===== config.mk =====
export PLATFORM = ihp-sg13g2
export DESIGN_NAME = fu_wb_arbiter_flat
export DESIGN_NICKNAME = d
export VERILOG_FILES = /design/src/rtl/fu_wb_arbiter_if.sv /design/src/rtl/fu_wb_arbiter.sv /design/src/flat_wrapper.sv
export SDC_FILE = /design/constraint.sdc
export NUM_CORES = 1
export LEC_CHECK = 0
export BUFFER_PORTS_ARGS = -buffer_cell sg13g2_buf_4
export CAP_MARGIN = 0
export CORE_ASPECT_RATIO = 0.8
export CORE_MARGIN = 20
export CORE_UTILIZATION = 26
export CTS_CLUSTER_SIZE = 4
export DETAILED_ROUTE_END_ITERATION = 10
export SETUP_SLACK_MARGIN = 0.5
export SLEW_MARGIN = 20
export SYNTH_ARGS = -nofsm -noshare
export SYNTH_HDL_FRONTEND = slang
export SYNTH_SLANG_ARGS = --single-unit

===== constraint.sdc =====
create_clock -name clk -period 2.25 [get_ports clk]
set_input_delay 0.1125 -clock clk [delete_from_list [all_inputs] [get_ports clk]]
set_output_delay 0.1125 -clock clk [all_outputs]
set_load 0.02 [all_outputs]

===== src/rtl/fu_wb_arbiter_if.sv =====
// Bundle between the functional units, the write-back arbiter and the result bus.
// The FU side drives results through master; the arbiter consumes them through slave.
interface fu_wb_arbiter_if #(
    parameter int N_FU = 5,
    parameter int DW   = 32,
    parameter int RW   = 5
);
    logic [N_FU-1:0]    fu_finish;
    logic [N_FU*DW-1:0] fu_res;
    logic [N_FU*RW-1:0] fu_rd;
    logic [N_FU-1:0]    slot_full;
    logic               wb_valid;
    logic [2:0]         wb_fu;
    logic [RW-1:0]      wb_rd;
    logic [DW-1:0]      wb_data;
    logic [N_FU-1:0]    overflow_err;

    modport master (
        output fu_finish, fu_res, fu_rd,
        input  slot_full, wb_valid, wb_fu, wb_rd, wb_data, overflow_err
    );

    modport slave (
        input  fu_finish, fu_res, fu_rd,
        output slot_full, wb_valid, wb_fu, wb_rd, wb_data, overflow_err
    );
endinterface


===== src/rtl/fu_wb_arbiter.sv =====
// Write-back arbiter: one holding slot per functional unit, round-robin grant of a
// single slot per cycle onto the register-file write-back bus.
module fu_wb_arbiter #(
    parameter int N_FU = 5,
    parameter int DW   = 32,
    parameter int RW   = 5
) (
    input  logic           clk,
    input  logic           rst_n,
    fu_wb_arbiter_if.slave bus
);

    logic [N_FU-1:0] full_vec;
    logic [N_FU-1:0] ovf_vec;
    logic [N_FU-1:0] granted;
    logic [RW-1:0]   rd_all   [N_FU];
    logic [DW-1:0]   data_all [N_FU];

    logic [2:0]      rr_ptr_reg;
    logic            grant_vld;
    logic [2:0]      grant_idx;
    int              idx;

    // Walk the search order backwards so the entry closest to rr_ptr wins last.
    always_comb begin
        grant_vld = 1'b0;
        grant_idx = '0;
        idx       = 0;
        for (int k = N_FU - 1; k >= 0; k--) begin
            idx = (int'(rr_ptr_reg) + k) % N_FU;
            if (full_vec[idx]) begin
                grant_vld = 1'b1;
                grant_idx = 3'(idx);
            end
        end
    end

    always_ff @(posedge clk) begin
        if (!rst_n) begin
            rr_ptr_reg <= '0;
        end else if (grant_vld) begin
            rr_ptr_reg <= (grant_idx == 3'(N_FU - 1)) ? 3'd0 : grant_idx + 3'd1;
        end
    end

    genvar gi;
    generate
        for (gi = 0; gi < N_FU; gi++) begin : g_slot
            logic          full_reg;
            logic          ovf_reg;
            logic [RW-1:0] rd_reg;
            logic [DW-1:0] data_reg;
            logic          capture;
            logic          drop;

            assign granted[gi] = grant_vld && (grant_idx == 3'(gi));
            // A slot being drained this cycle can take a new result without loss.
            assign capture = bus.fu_finish[gi] && (!full_reg || granted[gi]);
            assign drop    = bus.fu_finish[gi] && full_reg && !granted[gi];

            always_ff @(posedge clk) begin
                if (!rst_n) begin
                    full_reg <= 1'b0;
                    ovf_reg  <= 1'b0;
                    rd_reg   <= '0;
                    data_reg <= '0;
                end else begin
                    if (capture) begin
                        full_reg <= 1'b1;
                        rd_reg   <= bus.fu_rd[gi*RW +: RW];
                        data_reg <= bus.fu_res[gi*DW +: DW];
                    end else if (granted[gi]) begin
                        full_reg <= 1'b0;
                    end
                    if (drop) begin
                        ovf_reg <= 1'b1;
                    end
                end
            end

            assign full_vec[gi] = full_reg;
            assign ovf_vec[gi]  = ovf_reg;
            assign rd_all[gi]   = rd_reg;
            assign data_all[gi] = data_reg;
        end
    endgenerate

    assign bus.slot_full    = full_vec;
    assign bus.overflow_err = ovf_vec;
    assign bus.wb_valid     = grant_vld;
    assign bus.wb_fu        = grant_vld ? grant_idx : 3'd0;
    assign bus.wb_rd        = grant_vld ? rd_all[grant_idx] : '0;
    assign bus.wb_data      = grant_vld ? data_all[grant_idx] : '0;

endmodule


===== src/flat_wrapper.sv =====
// flat-port wrapper written by rule: the top's interface ports become plain ports
module fu_wb_arbiter_flat 
#(
    parameter int N_FU = 5,
    parameter int DW   = 32,
    parameter int RW   = 5
)
  (clk, rst_n, bus_fu_finish, bus_fu_res, bus_fu_rd, bus_slot_full, bus_wb_valid, bus_wb_fu, bus_wb_rd, bus_wb_data, bus_overflow_err);
  fu_wb_arbiter_if #(.N_FU(N_FU), .DW(DW), .RW(RW)) bus_i ();
  input  logic clk;
  input  logic rst_n;
  input wire logic [$bits(bus_i.fu_finish)-1:0] bus_fu_finish;
  input wire logic [$bits(bus_i.fu_res)-1:0] bus_fu_res;
  input wire logic [$bits(bus_i.fu_rd)-1:0] bus_fu_rd;
  output wire logic [$bits(bus_i.slot_full)-1:0] bus_slot_full;
  output wire logic [$bits(bus_i.wb_valid)-1:0] bus_wb_valid;
  output wire logic [$bits(bus_i.wb_fu)-1:0] bus_wb_fu;
  output wire logic [$bits(bus_i.wb_rd)-1:0] bus_wb_rd;
  output wire logic [$bits(bus_i.wb_data)-1:0] bus_wb_data;
  output wire logic [$bits(bus_i.overflow_err)-1:0] bus_overflow_err;
  assign bus_i.fu_finish = bus_fu_finish;
  assign bus_i.fu_res = bus_fu_res;
  assign bus_i.fu_rd = bus_fu_rd;
  assign bus_slot_full = bus_i.slot_full;
  assign bus_wb_valid = bus_i.wb_valid;
  assign bus_wb_fu = bus_i.wb_fu;
  assign bus_wb_rd = bus_i.wb_rd;
  assign bus_wb_data = bus_i.wb_data;
  assign bus_overflow_err = bus_i.overflow_err;
  fu_wb_arbiter #(.N_FU(N_FU), .DW(DW), .RW(RW)) u_core (.clk(clk), .rst_n(rst_n), .bus(bus_i));
endmodule

==> results of run 1 <==
-- routing by layer --
metal   up-vias  part of all wire [%]
Metal1     5964                     -
Metal2     5413                    57
Metal3      388                    39
Metal4        8                   3.8
Metal5        -                 0.048
-- worst min-delay path by stage --
stage,start,endpoint,slack (ps)
after floorplan,bus_fu_finish[1],u_core.g_slot[1].full_reg,210
after detailed placement,bus_fu_finish[1],u_core.g_slot[1].full_reg,290
after CTS,bus_fu_res[7],u_core.g_slot[0].data_reg[7],0.6
after global routing,bus_fu_res[3],u_core.g_slot[0].data_reg[3],20
after global placement,bus_fu_finish[1],u_core.g_slot[1].full_reg,290
final,bus_fu_finish[3],u_core.g_slot[3].full_reg,50
-- area by class of cell --
| cell class | count | area, um2 |
|---|---|---|
| Sequential cell | 198 | 9710 |
| Multi-Input combinational cell | 944 | 11100 |
| Clock inverter | 6 | 32.7 |
| Clock buffer | 50 | 2230 |
| Fill cell | 5076 | 50300 |
| Inverter | 57 | 325 |
| Timing Repair Buffer | 561 | 8670 |
| Tie cell | 198 | 1440 |
-- cell usage in the layout (no fill, tap or decap), types with 35 or more instances in the layout --
cell type	n
sg13g2_tiehi	198
sg13g2_dfrbpq_1	191
sg13g2_nor3_2	35
sg13g2_buf_8	52
sg13g2_nor2_1	47
sg13g2_nand4_1	76
sg13g2_o21ai_1	48
sg13g2_buf_16	98
sg13g2_nand3b_1	38
sg13g2_and2_1	228
sg13g2_buf_2	40
sg13g2_buf_4	246
sg13g2_or2_1	41
sg13g2_buf_1	172
sg13g2_mux2_1	183
sg13g2_a22oi_1	49
sg13g2_nand3_1	84
sg13g2_inv_1	59
-- synthesized netlist by cell type, drive strengths merged --
| library cell | count | area share (%) |
|---|---|---|
| mux2 | 186 | 15 |
| buf | 143 | 6.7 |
| nand2 | 9 | 0.29 |
| nand4 | 76 | 3.7 |
| nor3 | 41 | 1.7 |
| nor4 | 6 | 0.34 |
| xnor2 | 1 | 0.066 |
| inv | 57 | 1.4 |
| a22oi | 49 | 2.4 |
| nand3 | 84 | 3.4 |
| nor2 | 50 | 1.6 |
| dfrbpq | 198 | 44 |
| or4 | 1 | 0.066 |
| or2 | 41 | 1.7 |
| a21o | 3 | 0.17 |
| or3 | 1 | 0.057 |
| o21ai | 48 | 2.0 |
| and2 | 232 | 9.5 |
| nand3b | 38 | 2.2 |
| tiehi | 1 | 0.033 |
| nand2b | 6 | 0.27 |
| and3 | 2 | 0.11 |
| a221oi | 5 | 0.33 |
| a21oi | 57 | 2.4 |
| nor2b | 8 | 0.36 |
-- logic make-up (layout without fill, tap and decap cells) --
| logic type | count (synthesis) | count (layout) | share of synthesized area (%) |
|---|---|---|---|
| buffers and inverters | 200 | 674 | 8.17 |
| flip-flops | 198 | 198 | 43.8 |
| XOR/XNOR | 1 | 1 | 0.0656 |
| AND/OR/NAND/NOR | 595 | 595 | 25.4 |
| other | 1 | 198 | 0.0328 |
| AO/OA/AOI/OAI | 162 | 162 | 7.28 |
| multiplexers | 186 | 186 | 15.2 |
-- worst max-delay path, cell delays in order, from the launching register on --
cell and delay (ps):
sg13g2_dfrbpq_2 210, sg13g2_nor2b_2 180, sg13g2_a22oi_1 170, sg13g2_and3_1 150, sg13g2_o21ai_1 170, sg13g2_or2_1 120
sg13g2_and2_2 130, sg13g2_inv_4 30, sg13g2_nor4_2 210, sg13g2_buf_2 160, sg13g2_buf_8 90, sg13g2_buf_16 70
sg13g2_a22oi_1 70, sg13g2_o21ai_1 80, sg13g2_buf_4 150
-- timing repair --
action / in CTS / in global routing
endpoints found under the setup margin: 236 / 237
gates resized for setup: 224 / 140
endpoints found under the hold margin: 5 / 0
setup buffers: 84 / 30
hold buffers: 3 / 0
pin swaps: 69 / 58
-- report_power, final --
part | switching (mW) | internal (mW) | total [mW]
Sequential | 0.320 | 5.66 | 5.98
Combinational | 5.01 | 6.55 | 11.6
Clock | 1.32 | 3.17 | 4.49
==> impl_summary.txt, run 1 <==
----------------------------------------------------
[Layout]
  Fraction of layout cells with a size suffix above 1 ... 26.8%
  Post-route non-filler standard cell count ... 2014
  Layout overhead on the synthesized area ... 51.4%
  Fin area ... 33500 um2
  Utilization of the core after routing ... 40.0%
  Max FFs per register ... 160
  Ant diodes ... 0
  Net total in the final layout ... 2201

[Global routing]
  Busiest metal layer after global routing ... Metal2
  Via count of the first global-routing pass ... 12000
  Wire length of the first global-routing pass ... 92.1 mm
  Maximum number of pins on one net before global-route repair ... 17
  Antenna violations before repair ... 0
  Metal4 usage ... 0.193%
  Metal3 Usage GRT ... 11.0%
  Metal2 GRT Util ... 19.5%
  Gr usage total ... 7.43%
  Overflow after GRT ... 0

[Route]
  Metal4 wire length ... 2.47 mm
  Final WL ... 64.8 mm
  Remaining design rule violation count ... 0
  Total iterations of the first detailed-routing run ... 4
  Total routed wire length on the Metal2 layer ... 36.8 mm
  Number of routed nets with antenna violations ... 0
  Wire length per cell ... 32.2 um
  Overall via count from detail_route ... 11800
  Number of DRC markers in iteration 0 ... 910
  Routed vias/inst ... 5.85
  Sum of Metal3 wire segment lengths after detailed routing ... 25.5 mm

[Timing]
  Worst Hold Margin ... 49.2 ps
  Pins over their fanout limit ... 1
  RSZ-0062 raised after global routing ... true
  Share of the clock period used by the worst path ... 107%
  Sum of negative setup slack ... -4710 ps
  Final setup viols ... 86
  Actual slew at the worst max-slew pin ... 314 ps
  Hold violation count in the final report ... 0
  Worst slew margin relative to its limit ... 87.5%
  Final Skew ... 9.99 ps
  Minimum clock period ... 2400 ps
  Maximum achievable frequency ... 0.416 GHz
  Final worst slack ... -155 ps
  Pins Over Slew Limit ... 0

[Worst setup path]
  Register-to-register setup slack ... -80 ps
  Startpoint type of the worst setup path ... flop
  WS Path Type ... reg -> out
  Signal arrival time at the worst endpoint ... 2290 ps
  Critical R2R Launch ... u_core.rr_ptr_reg[2]
  Worst setup endpoint ... bus_wb_data[23]
  Critical path endpoint category ... output port
  Startpoint of the worst setup timing path ... u_core.rr_ptr_reg[2]
  Critical path fanouts, max ... 8
  Capture instance of the worst register-to-register path ... u_core.g_slot[1].rd_reg[1]
  Endpoint required time on the critical path ... 2140 ps
  Logic depth of the worst register-to-register path ... 17

[Run]
  Max-capacitance violation count ... 0

[CTS]
  Clock latency of the later-clocked register in the worst-skew pair ... 300 ps
  Max H-tree Level ... 5
  # clock sinks ... 198
  Clock Pin Slew Worst Setup and Hold Paths ... 20 ps
  Root cell of the clock tree ... sg13g2_buf_16
  Buffers from clock root to sink, at most ... 3
  CTS tree ... done
  Number of buffers created by CTS ... 49

[Pwr]
  P per Cell Area ... 657 nW/um2
  Largest voltage drop on the vdd net ... 0.0126 V
  Leakage ... 3450 nW
  Overall power ... 22.0 mW

[Placement]
  Worst slack at placement ... 32.5 ps
  Number of instances in the placed design ... 1841
  Count of buffers inserted at the top-level ports ... 242
  Final HPWL DP ... 50.8 mm
  Placed Area ... 27300 um2
  Weighted congestion reported at the end of routability-driven placement ... 0.521

[Floorplan]
  Die Width ... 366 um
  Starting density of the core ... 26.4%
  Die area ... 110000 um2
  Top-level port count ... 243
  Core Footprint ... 83800 um2
  Number of core rows ... 68
  Tap cell count ... 0
  Chip height ... 301 um

[Min path]
  Hold depth ... 3
  Kind of path behind the tightest hold check ... in -> reg

[Logic synthesis]
  Number of unique standard cell types used by synthesis ... 36
  Number of warnings printed during yosys synthesis ... 1
  Share of synthesized area occupied by flip-flops and latches ... 43.8%
  Register bit total from synthesis ... 198
  Number of cells produced by synthesis ... 1343
  Post-synth design cell area ... 22100 um2
  Mean post-synth cell area ... 16.5 um2

[Run status]
  Outcome ... finished, violations left
  Failing checks ... fanout limit, setup timing

----------------------------------------------------
Power figures use the tool's default switching activity.
==> inputs of run 2 (changes only) <==
CORE_MARGIN = not set   (was 20)
==> impl_summary.txt, run 2 (synthesized netlist as in run 1, its figures left out) <==
----------------------------------------------------
[Min path]
  Kind of path behind the tightest hold check ... in -> reg (unchanged)

[Route]
  Routed vias/inst ... 5.83 (was 5.85)
  Number of routed nets with antenna violations ... 0 (unchanged)
  Number of DRC markers in iteration 0 ... 940 (was 910)
  Remaining design rule violation count ... 0 (unchanged)
  Overall via count from detail_route ... 11900 (was 11800)
  Final WL ... 67.2 mm (was 64.8 mm)
  Wire length per cell ... 33.0 um (was 32.2 um)
  Total iterations of the first detailed-routing run ... 5 (was 4)

[Placement]
  Placed Area ... 27400 um2 (was 27300 um2)
  Count of buffers inserted at the top-level ports ... 242 (unchanged)
  Final HPWL DP ... 53.0 mm (was 50.8 mm)
  Worst slack at placement ... -105 ps (was 32.5 ps)
  Weighted congestion reported at the end of routability-driven placement ... 0.553 (was 0.521)

[Layout]
  Net total in the final layout ... 2226 (was 2201)
  Max FFs per register ... 160 (unchanged)
  FILL cells ... 5069 (was 5076)
  Most common cell after layout, fill and taps aside ... sg13g2_buf_4 (unchanged)
  Layout overhead on the synthesized area ... 51.3% (was 51.4%)
  Fraction of layout cells with a size suffix above 1 ... 27.6% (was 26.8%)
  Fin area ... 33500 um2 (about the same)
  Ant diodes ... 0 (unchanged)
  Most frequent cells in the layout ... sg13g2_buf_4, sg13g2_and2_1, sg13g2_tiehi (unchanged)

[CTS]
  Clock latency of the later-clocked register in the worst-skew pair ... 310 ps (was 300 ps)
  Number of buffers created by CTS ... 49 (unchanged)
  Max H-tree Level ... 5 (unchanged)
  Root cell of the clock tree ... sg13g2_buf_16 (unchanged)
  CTS tree ... done (unchanged)
  Buffers from clock root to sink, at most ... 3 (unchanged)
  Clock Pin Slew Worst Setup and Hold Paths ... 20 ps (about the same)
  # clock sinks ... 198 (unchanged)

[Timing]
  Sum of negative setup slack ... -4100 ps (was -4710 ps)
  Pins over their fanout limit ... 1 (unchanged)
  Final setup viols ... 115 (was 86)
  Worst slew margin relative to its limit ... 90.4% (was 87.5%)
  Pins Over Slew Limit ... 0 (unchanged)
  Share of the clock period used by the worst path ... 104% (was 107%)
  Final Skew ... 8.04 ps (was 9.99 ps)
  Final worst slack ... -98.6 ps (was -155 ps)
  RSZ-0062 raised after global routing ... true (unchanged)
  Worst Hold Margin ... 54.1 ps (was 49.2 ps)
  Maximum achievable frequency ... 0.426 GHz (was 0.416 GHz)
  Hold violation count in the final report ... 0 (unchanged)
  Actual slew at the worst max-slew pin ... 240 ps (was 314 ps)
  Minimum clock period ... 2350 ps (was 2400 ps)

[Floorplan]
  Die area ... 107000 um2 (was 110000 um2)
  Chip height ... 296 um (was 301 um)
  Core Footprint ... 83800 um2 (unchanged)
  Top-level port count ... 243 (unchanged)
  Number of core rows ... 68 (unchanged)
  Tap cell count ... 0 (unchanged)
  Starting density of the core ... 26.4% (unchanged)
  Die Width ... 361 um (was 366 um)

[Pwr]
  Largest voltage drop on the vdd net ... 0.0154 V (was 0.0126 V)
  Overall power ... 21.6 mW (was 22.0 mW)
  Leakage ... 3450 nW (about the same)
  P per Cell Area ... 643 nW/um2 (was 657 nW/um2)

[Global routing]
  Overflow after GRT ... 0 (unchanged)
  Gr usage total ... 8.01% (was 7.43%)
  Maximum number of pins on one net before global-route repair ... 17 (unchanged)
  Wire length of the first global-routing pass ... 96.2 mm (was 92.1 mm)
  Via count of the first global-routing pass ... 12300 (was 12000)
  Antenna violations before repair ... 0 (unchanged)

[Worst setup path]
  WS Path Type ... reg -> reg (was reg -> out)
  Critical path fanouts, max ... 8 (unchanged)
  Critical path endpoint category ... flop (was output port)
  Register-to-register setup slack ... -100 ps (was -80 ps)
  Endpoint required time on the critical path ... 2410 ps (was 2140 ps)
  Startpoint type of the worst setup path ... flop (unchanged)
  Signal arrival time at the worst endpoint ... 2510 ps (was 2290 ps)

[Run status]
  Outcome ... finished, violations left (unchanged)
  Failing checks ... fanout limit, setup timing (unchanged)

[Run]
  Max-capacitance violation count ... 0 (unchanged)

----------------------------------------------------
-- run 2: cell count changes in the layout (fill, tap and decap cells not counted), sizes merged --
cell	delta
buf	+24
dlygate4sd3	+1
-- run 2: power by group --
group          switching (mW)  internal (mW)
Sequential              0.319           5.66
Clock                    1.34           3.17
Combinational            5.00           6.07
-- run 2: what timing repair did --
| item | 4_1_cts | 5_1_grt |
|---|---|---|
| cloned | 0 | 0 |
| pin swaps | 85 | 49 |
| resized for setup | 275 | 93 |
| endpoints found under the hold margin | 8 | 0 |
| hold buffers | 4 | 0 |
| setup endpoints to repair | 236 | 239 |
| setup buffers | 101 | 28 |
-- run 2: area by class of cell --
type	instances	area, um2	share of cell area (%)
clock buffer	50	2230	6.65
timing repair buffer	586	8660	25.8
inverter	57	328	0.980
sequential	198	9710	29.0
tie	198	1440	4.29
clock inverter	6	32.7	0.0974
multi-input combinational	944	11100	33.2
-- run 2: routing by layer --
| layer | up-vias | routed length (um) | global-route usage, % |
|---|---|---|---|
| Metal1 | 6022 | - | - |
| Metal2 | 5418 | 35100 | 19.5 |
| Metal3 | 442 | 29500 | 12.9 |
| Metal4 | 12 | 2670 | 0.248 |
| Metal5 | - | 26 | 0 |
-- run 2: stage by stage --
step                      std cells  util, %
after global placement         1850     32.6
after global routing           2039     40.0
after CTS                      2011     38.8
final                          2039     40.0
after floorplan                1540        -
after detailed placement       1850     32.6
-- run 2: worst paths after layout --
kind | start | to | cells after the start
setup / recovery | u_core.rr_ptr_reg[0] | u_core.g_slot[0].rd_reg[4] | 22
hold / removal | bus_fu_res[27] | u_core.g_slot[0].data_reg[27] | 3
setup reg to reg | u_core.rr_ptr_reg[0] | u_core.g_slot[0].rd_reg[4] | 22
hold reg to reg | u_core.g_slot[4].ovf_reg | u_core.g_slot[4].ovf_reg | 2
-- run 2: worst max-delay path, stage by stage (launching register included) --
cell and delay [ps]:
sg13g2_dfrbpq_2 200, sg13g2_nand2b_1 120, sg13g2_buf_2 110, sg13g2_buf_8 80, sg13g2_nor2_2 60, sg13g2_or2_1 90, sg13g2_a221oi_1 90, sg13g2_buf_1 90
sg13g2_buf_1 60, sg13g2_buf_1 70, sg13g2_buf_2 80, sg13g2_buf_1 60, sg13g2_buf_1 70, sg13g2_buf_1 70, sg13g2_buf_1 70, sg13g2_a221oi_1 170
sg13g2_nand4_1 180, sg13g2_buf_4 150, sg13g2_buf_8 90, sg13g2_buf_16 70, sg13g2_buf_16 70, sg13g2_nand4_1 50, sg13g2_nand4_1 110
==> inputs of run 3 (changes only) <==
PLACE_DENSITY = 0.45   (was not set)
REMOVE_ABC_BUFFERS = 1   (was not set)
==> impl_summary.txt, run 3 (synthesized netlist as in run 1, its figures left out) <==
----------------------------------------------------
[Timing]
  Actual slew at the worst max-slew pin ... 305 ps (was 240 ps)
  Pins over their fanout limit ... 1 (unchanged)
  Pins Over Slew Limit ... 0 (unchanged)
  Maximum achievable frequency ... 0.435 GHz (was 0.426 GHz)
  Minimum clock period ... 2300 ps (was 2350 ps)
  RSZ-0062 raised after global routing ... true (unchanged)
  Sum of negative setup slack ... -426 ps (was -4100 ps)
  Final worst slack ... -51.1 ps (was -98.6 ps)
  Final setup viols ... 17 (was 115)
  Worst slew margin relative to its limit ... 87.8% (was 90.4%)
  Share of the clock period used by the worst path ... 102% (was 104%)
  Hold violation count in the final report ... 0 (unchanged)
  Final Skew ... 6.78 ps (was 8.04 ps)

[Layout]
  Fraction of layout cells with a size suffix above 1 ... 24.9% (was 27.6%)
  Most common cell after layout, fill and taps aside ... sg13g2_buf_4 (unchanged)
  Max FFs per register ... 160 (unchanged)
  FILL cells ... 5253 (was 5069)
  Total area of multi-input combinational cells ... 10900 um2 (was 11100 um2)
  Area used by sequential logic in the layout ... 9710 um2 (about the same)
  Layout overhead on the synthesized area ... 50.5% (was 51.3%)
  Net total in the final layout ... 2218 (was 2226)
  Ant diodes ... 0 (unchanged)
  Most frequent cells in the layout ... sg13g2_buf_4, sg13g2_and2_1, sg13g2_tiehi (unchanged)

[Floorplan]
  Tap cell count ... 0 (unchanged)
  Core Footprint ... 83800 um2 (unchanged)
  Starting density of the core ... 26.4% (unchanged)
  Top-level port count ... 243 (unchanged)
  Die area ... 107000 um2 (unchanged)
  Chip height ... 296 um (unchanged)
  Number of core rows ... 68 (unchanged)
  Die Width ... 361 um (unchanged)

[Pwr]
  Leakage ... 3430 nW (was 3450 nW)
  Internal power component ... 15.2 mW (was 14.9 mW)
  Overall power ... 21.9 mW (was 21.6 mW)
  P per Cell Area ... 656 nW/um2 (was 643 nW/um2)
  Sw Pwr ... 6.61 mW (was 6.65 mW)
  Combinational fraction of design power ... 52.1% (was 51.3%)
  Clock network fraction of design power ... 20.7% (was 20.9%)
  Sequential fraction of design power ... 27.2% (was 27.7%)
  Fraction of power spent switching nets ... 30.3% (was 30.9%)
  Largest voltage drop on the vdd net ... 0.0195 V (was 0.0154 V)

[CTS]
  Clock Pin Slew Worst Setup and Hold Paths ... 20 ps (about the same)
  # clock sinks ... 198 (unchanged)
  Buffers from clock root to sink, at most ... 3 (unchanged)
  Max H-tree Level ... 5 (unchanged)
  Number of buffers created by CTS ... 49 (unchanged)
  Root cell of the clock tree ... sg13g2_buf_16 (unchanged)
  CTS tree ... done (unchanged)
  Clock latency of the later-clocked register in the worst-skew pair ... 300 ps (was 310 ps)

[Route]
  Routed vias/inst ... 5.50 (was 5.83)
  Total iterations of the first detailed-routing run ... 4 (was 5)
  Number of DRC markers in iteration 0 ... 487 (was 940)
  Final WL ... 65.4 mm (was 67.2 mm)
  Remaining design rule violation count ... 0 (unchanged)
  Wire length per cell ... 32.2 um (was 33.0 um)
  Number of routed nets with antenna violations ... 0 (unchanged)
  Overall via count from detail_route ... 11200 (was 11900)

[Placement]
  Weighted congestion reported at the end of routability-driven placement ... 0.552 (was 0.553)
  Count of buffers inserted at the top-level ports ... 242 (unchanged)
  Final HPWL DP ... 52.2 mm (was 53.0 mm)

[Min path]
  WHS Endpoint ... u_core.g_slot[0].data_reg[11] (was u_core.g_slot[0].data_reg[27])
  Startpoint of the worst hold path ... bus_fu_res[11] (was bus_fu_res[27])
  Kind of path behind the tightest hold check ... in -> reg (unchanged)
  Hold depth ... 3 (unchanged)

[Worst setup path]
  Endpoint required time on the critical path ... 2140 ps (was 2410 ps)
  Register-to-register setup slack ... 140 ps (was -100 ps)
  Critical R2R Launch ... u_core.rr_ptr_reg[0] (unchanged)
  Startpoint type of the worst setup path ... flop (unchanged)
  Critical path fanouts, max ... 8 (unchanged)
  Signal arrival time at the worst endpoint ... 2190 ps (was 2510 ps)
  WS Path Type ... reg -> out (was reg -> reg)
  Crit path max-delay cell type ... sg13g2_dfrbpq_2 (unchanged)
  Capture instance of the worst register-to-register path ... u_core.g_slot[3].data_reg[10] (was u_core.g_slot[0].rd_reg[4])
  CP cell instances ... xnor2_1, buf_1, a22oi_1, and3_1, o21ai_1, or2_1, and2_2, inv_4, nor4_2, buf_2, buf_2, buf_8, buf_1, a22oi_1, o21ai_1, buf_4 (was nand2b_1, buf_2, buf_8, nor2_2, or2_1, a221oi_1, buf_1, buf_1, buf_1, buf_2, buf_1, buf_1, buf_1, buf_1, a221oi_1, nand4_1, buf_4, buf_8, buf_16, buf_16, nand4_1, nand4_1)
  Logic depth of the worst register-to-register path ... 16 (was 22)
  Biggest cell delay along the critical path ... 210 ps (was 200 ps)
  Critical path endpoint category ... output port (was flop)

[Global routing]
  Overflow after GRT ... 0 (unchanged)
  Maximum number of pins on one net before global-route repair ... 17 (unchanged)
  Antenna violations before repair ... 0 (unchanged)
  Wire length of the first global-routing pass ... 95.1 mm (was 96.2 mm)
  Via count of the first global-routing pass ... 12100 (was 12300)
  Gr usage total ... 7.91% (was 8.01%)

[Run]
  Max-capacitance violation count ... 0 (unchanged)

[Run status]
  Outcome ... finished, violations left (unchanged)
  Failing checks ... fanout limit, setup timing (unchanged)

----------------------------------------------------
-- run 3: cell count changes in the layout (fill, tap and decap cells not counted), sizes merged --
cell	before	now
buf	632	584
dlygate4sd3	4	43
-- run 3: routing by layer --
layer / GRT usage (%) / up-vias / wire length, um
Metal2: 18.1 / 5037 / 33600
Metal5: 0 / - / 17
Metal1: - / 5978 / -
Metal3: 13.8 / 154 / 30800
Metal4: 0.0552 / 4 / 973
-- run 3: how the worst max path moves through the flow --
stage	start	endpoint	slack (ps)	cells after the start
4_1_cts	u_core.rr_ptr_reg[0]	bus_wb_data[0]	-60	15
6_report	u_core.rr_ptr_reg[0]	bus_wb_data[29]	-50	16
3_3_place_gp	u_core.rr_ptr_reg[0]	u_core.g_slot[2].data_reg[21]	1	11
2_1_floorplan	u_core.g_slot[0].full_reg	bus_wb_rd[3]	-1870	10
5_1_grt	u_core.rr_ptr_reg[0]	bus_wb_data[19]	-220	16
3_5_place_dp	u_core.rr_ptr_reg[0]	u_core.g_slot[2].data_reg[21]	-9	11
-- run 3: per-stage QoR --
step	instances	util [%]	cell area (um2)	hold slack (ps)	setup slack [ps]
5_1_grt	2030	39.8	33300	11.5	-220
4_1_cts	1995	38.3	32100	0.251	-55.9
3_3_place_gp	1850	32.9	27600	281	1.23
6_report	2030	39.8	33300	58.4	-51.1
3_5_place_dp	1850	32.9	27600	283	-8.53
2_1_floorplan	1397	-	22100	197	-1870
-- run 3: final cells by class --
type                    count  area share [%]
multi-input cells         944            32.8
inverters                  57           0.964
flip-flops and latches    198            29.1
repair buffers            578            26.0
clock inverters             6          0.0980
tie cells                 198            4.31
clock buffers              49            6.67
-- run 3: worst max-delay path, delay by kind of cell (launching register included) --
kind / cells / cell delay (ps)
flip-flops: 1 / 210
buffers and inverters: 7 / 680
XOR/XNOR: 1 / 180
AND/OR/NAND/NOR: 4 / 510
AO/OA/AOI/OAI: 4 / 310
-- run 3: timing repair --
action,CTS,global route
hold buffers,43,0
setup buffers,47,35
setup endpoints to repair,236,237
resized for setup,175,101
endpoints found under the hold margin,46,0
gates cloned,0,0
pin swaps,44,63
-- run 3: power groups by stage --
stage,Combinational [mW],Sequential [mW],Clock (mW)
6_report,11.4,5.94,4.52
5_1_grt,12.2,6.01,4.74
4_1_cts,9.86,5.95,4.58
3_5_place_dp,7.26,5.97,0
3_3_place_gp,7.28,5.97,0
2_1_floorplan,2.87,5.68,0
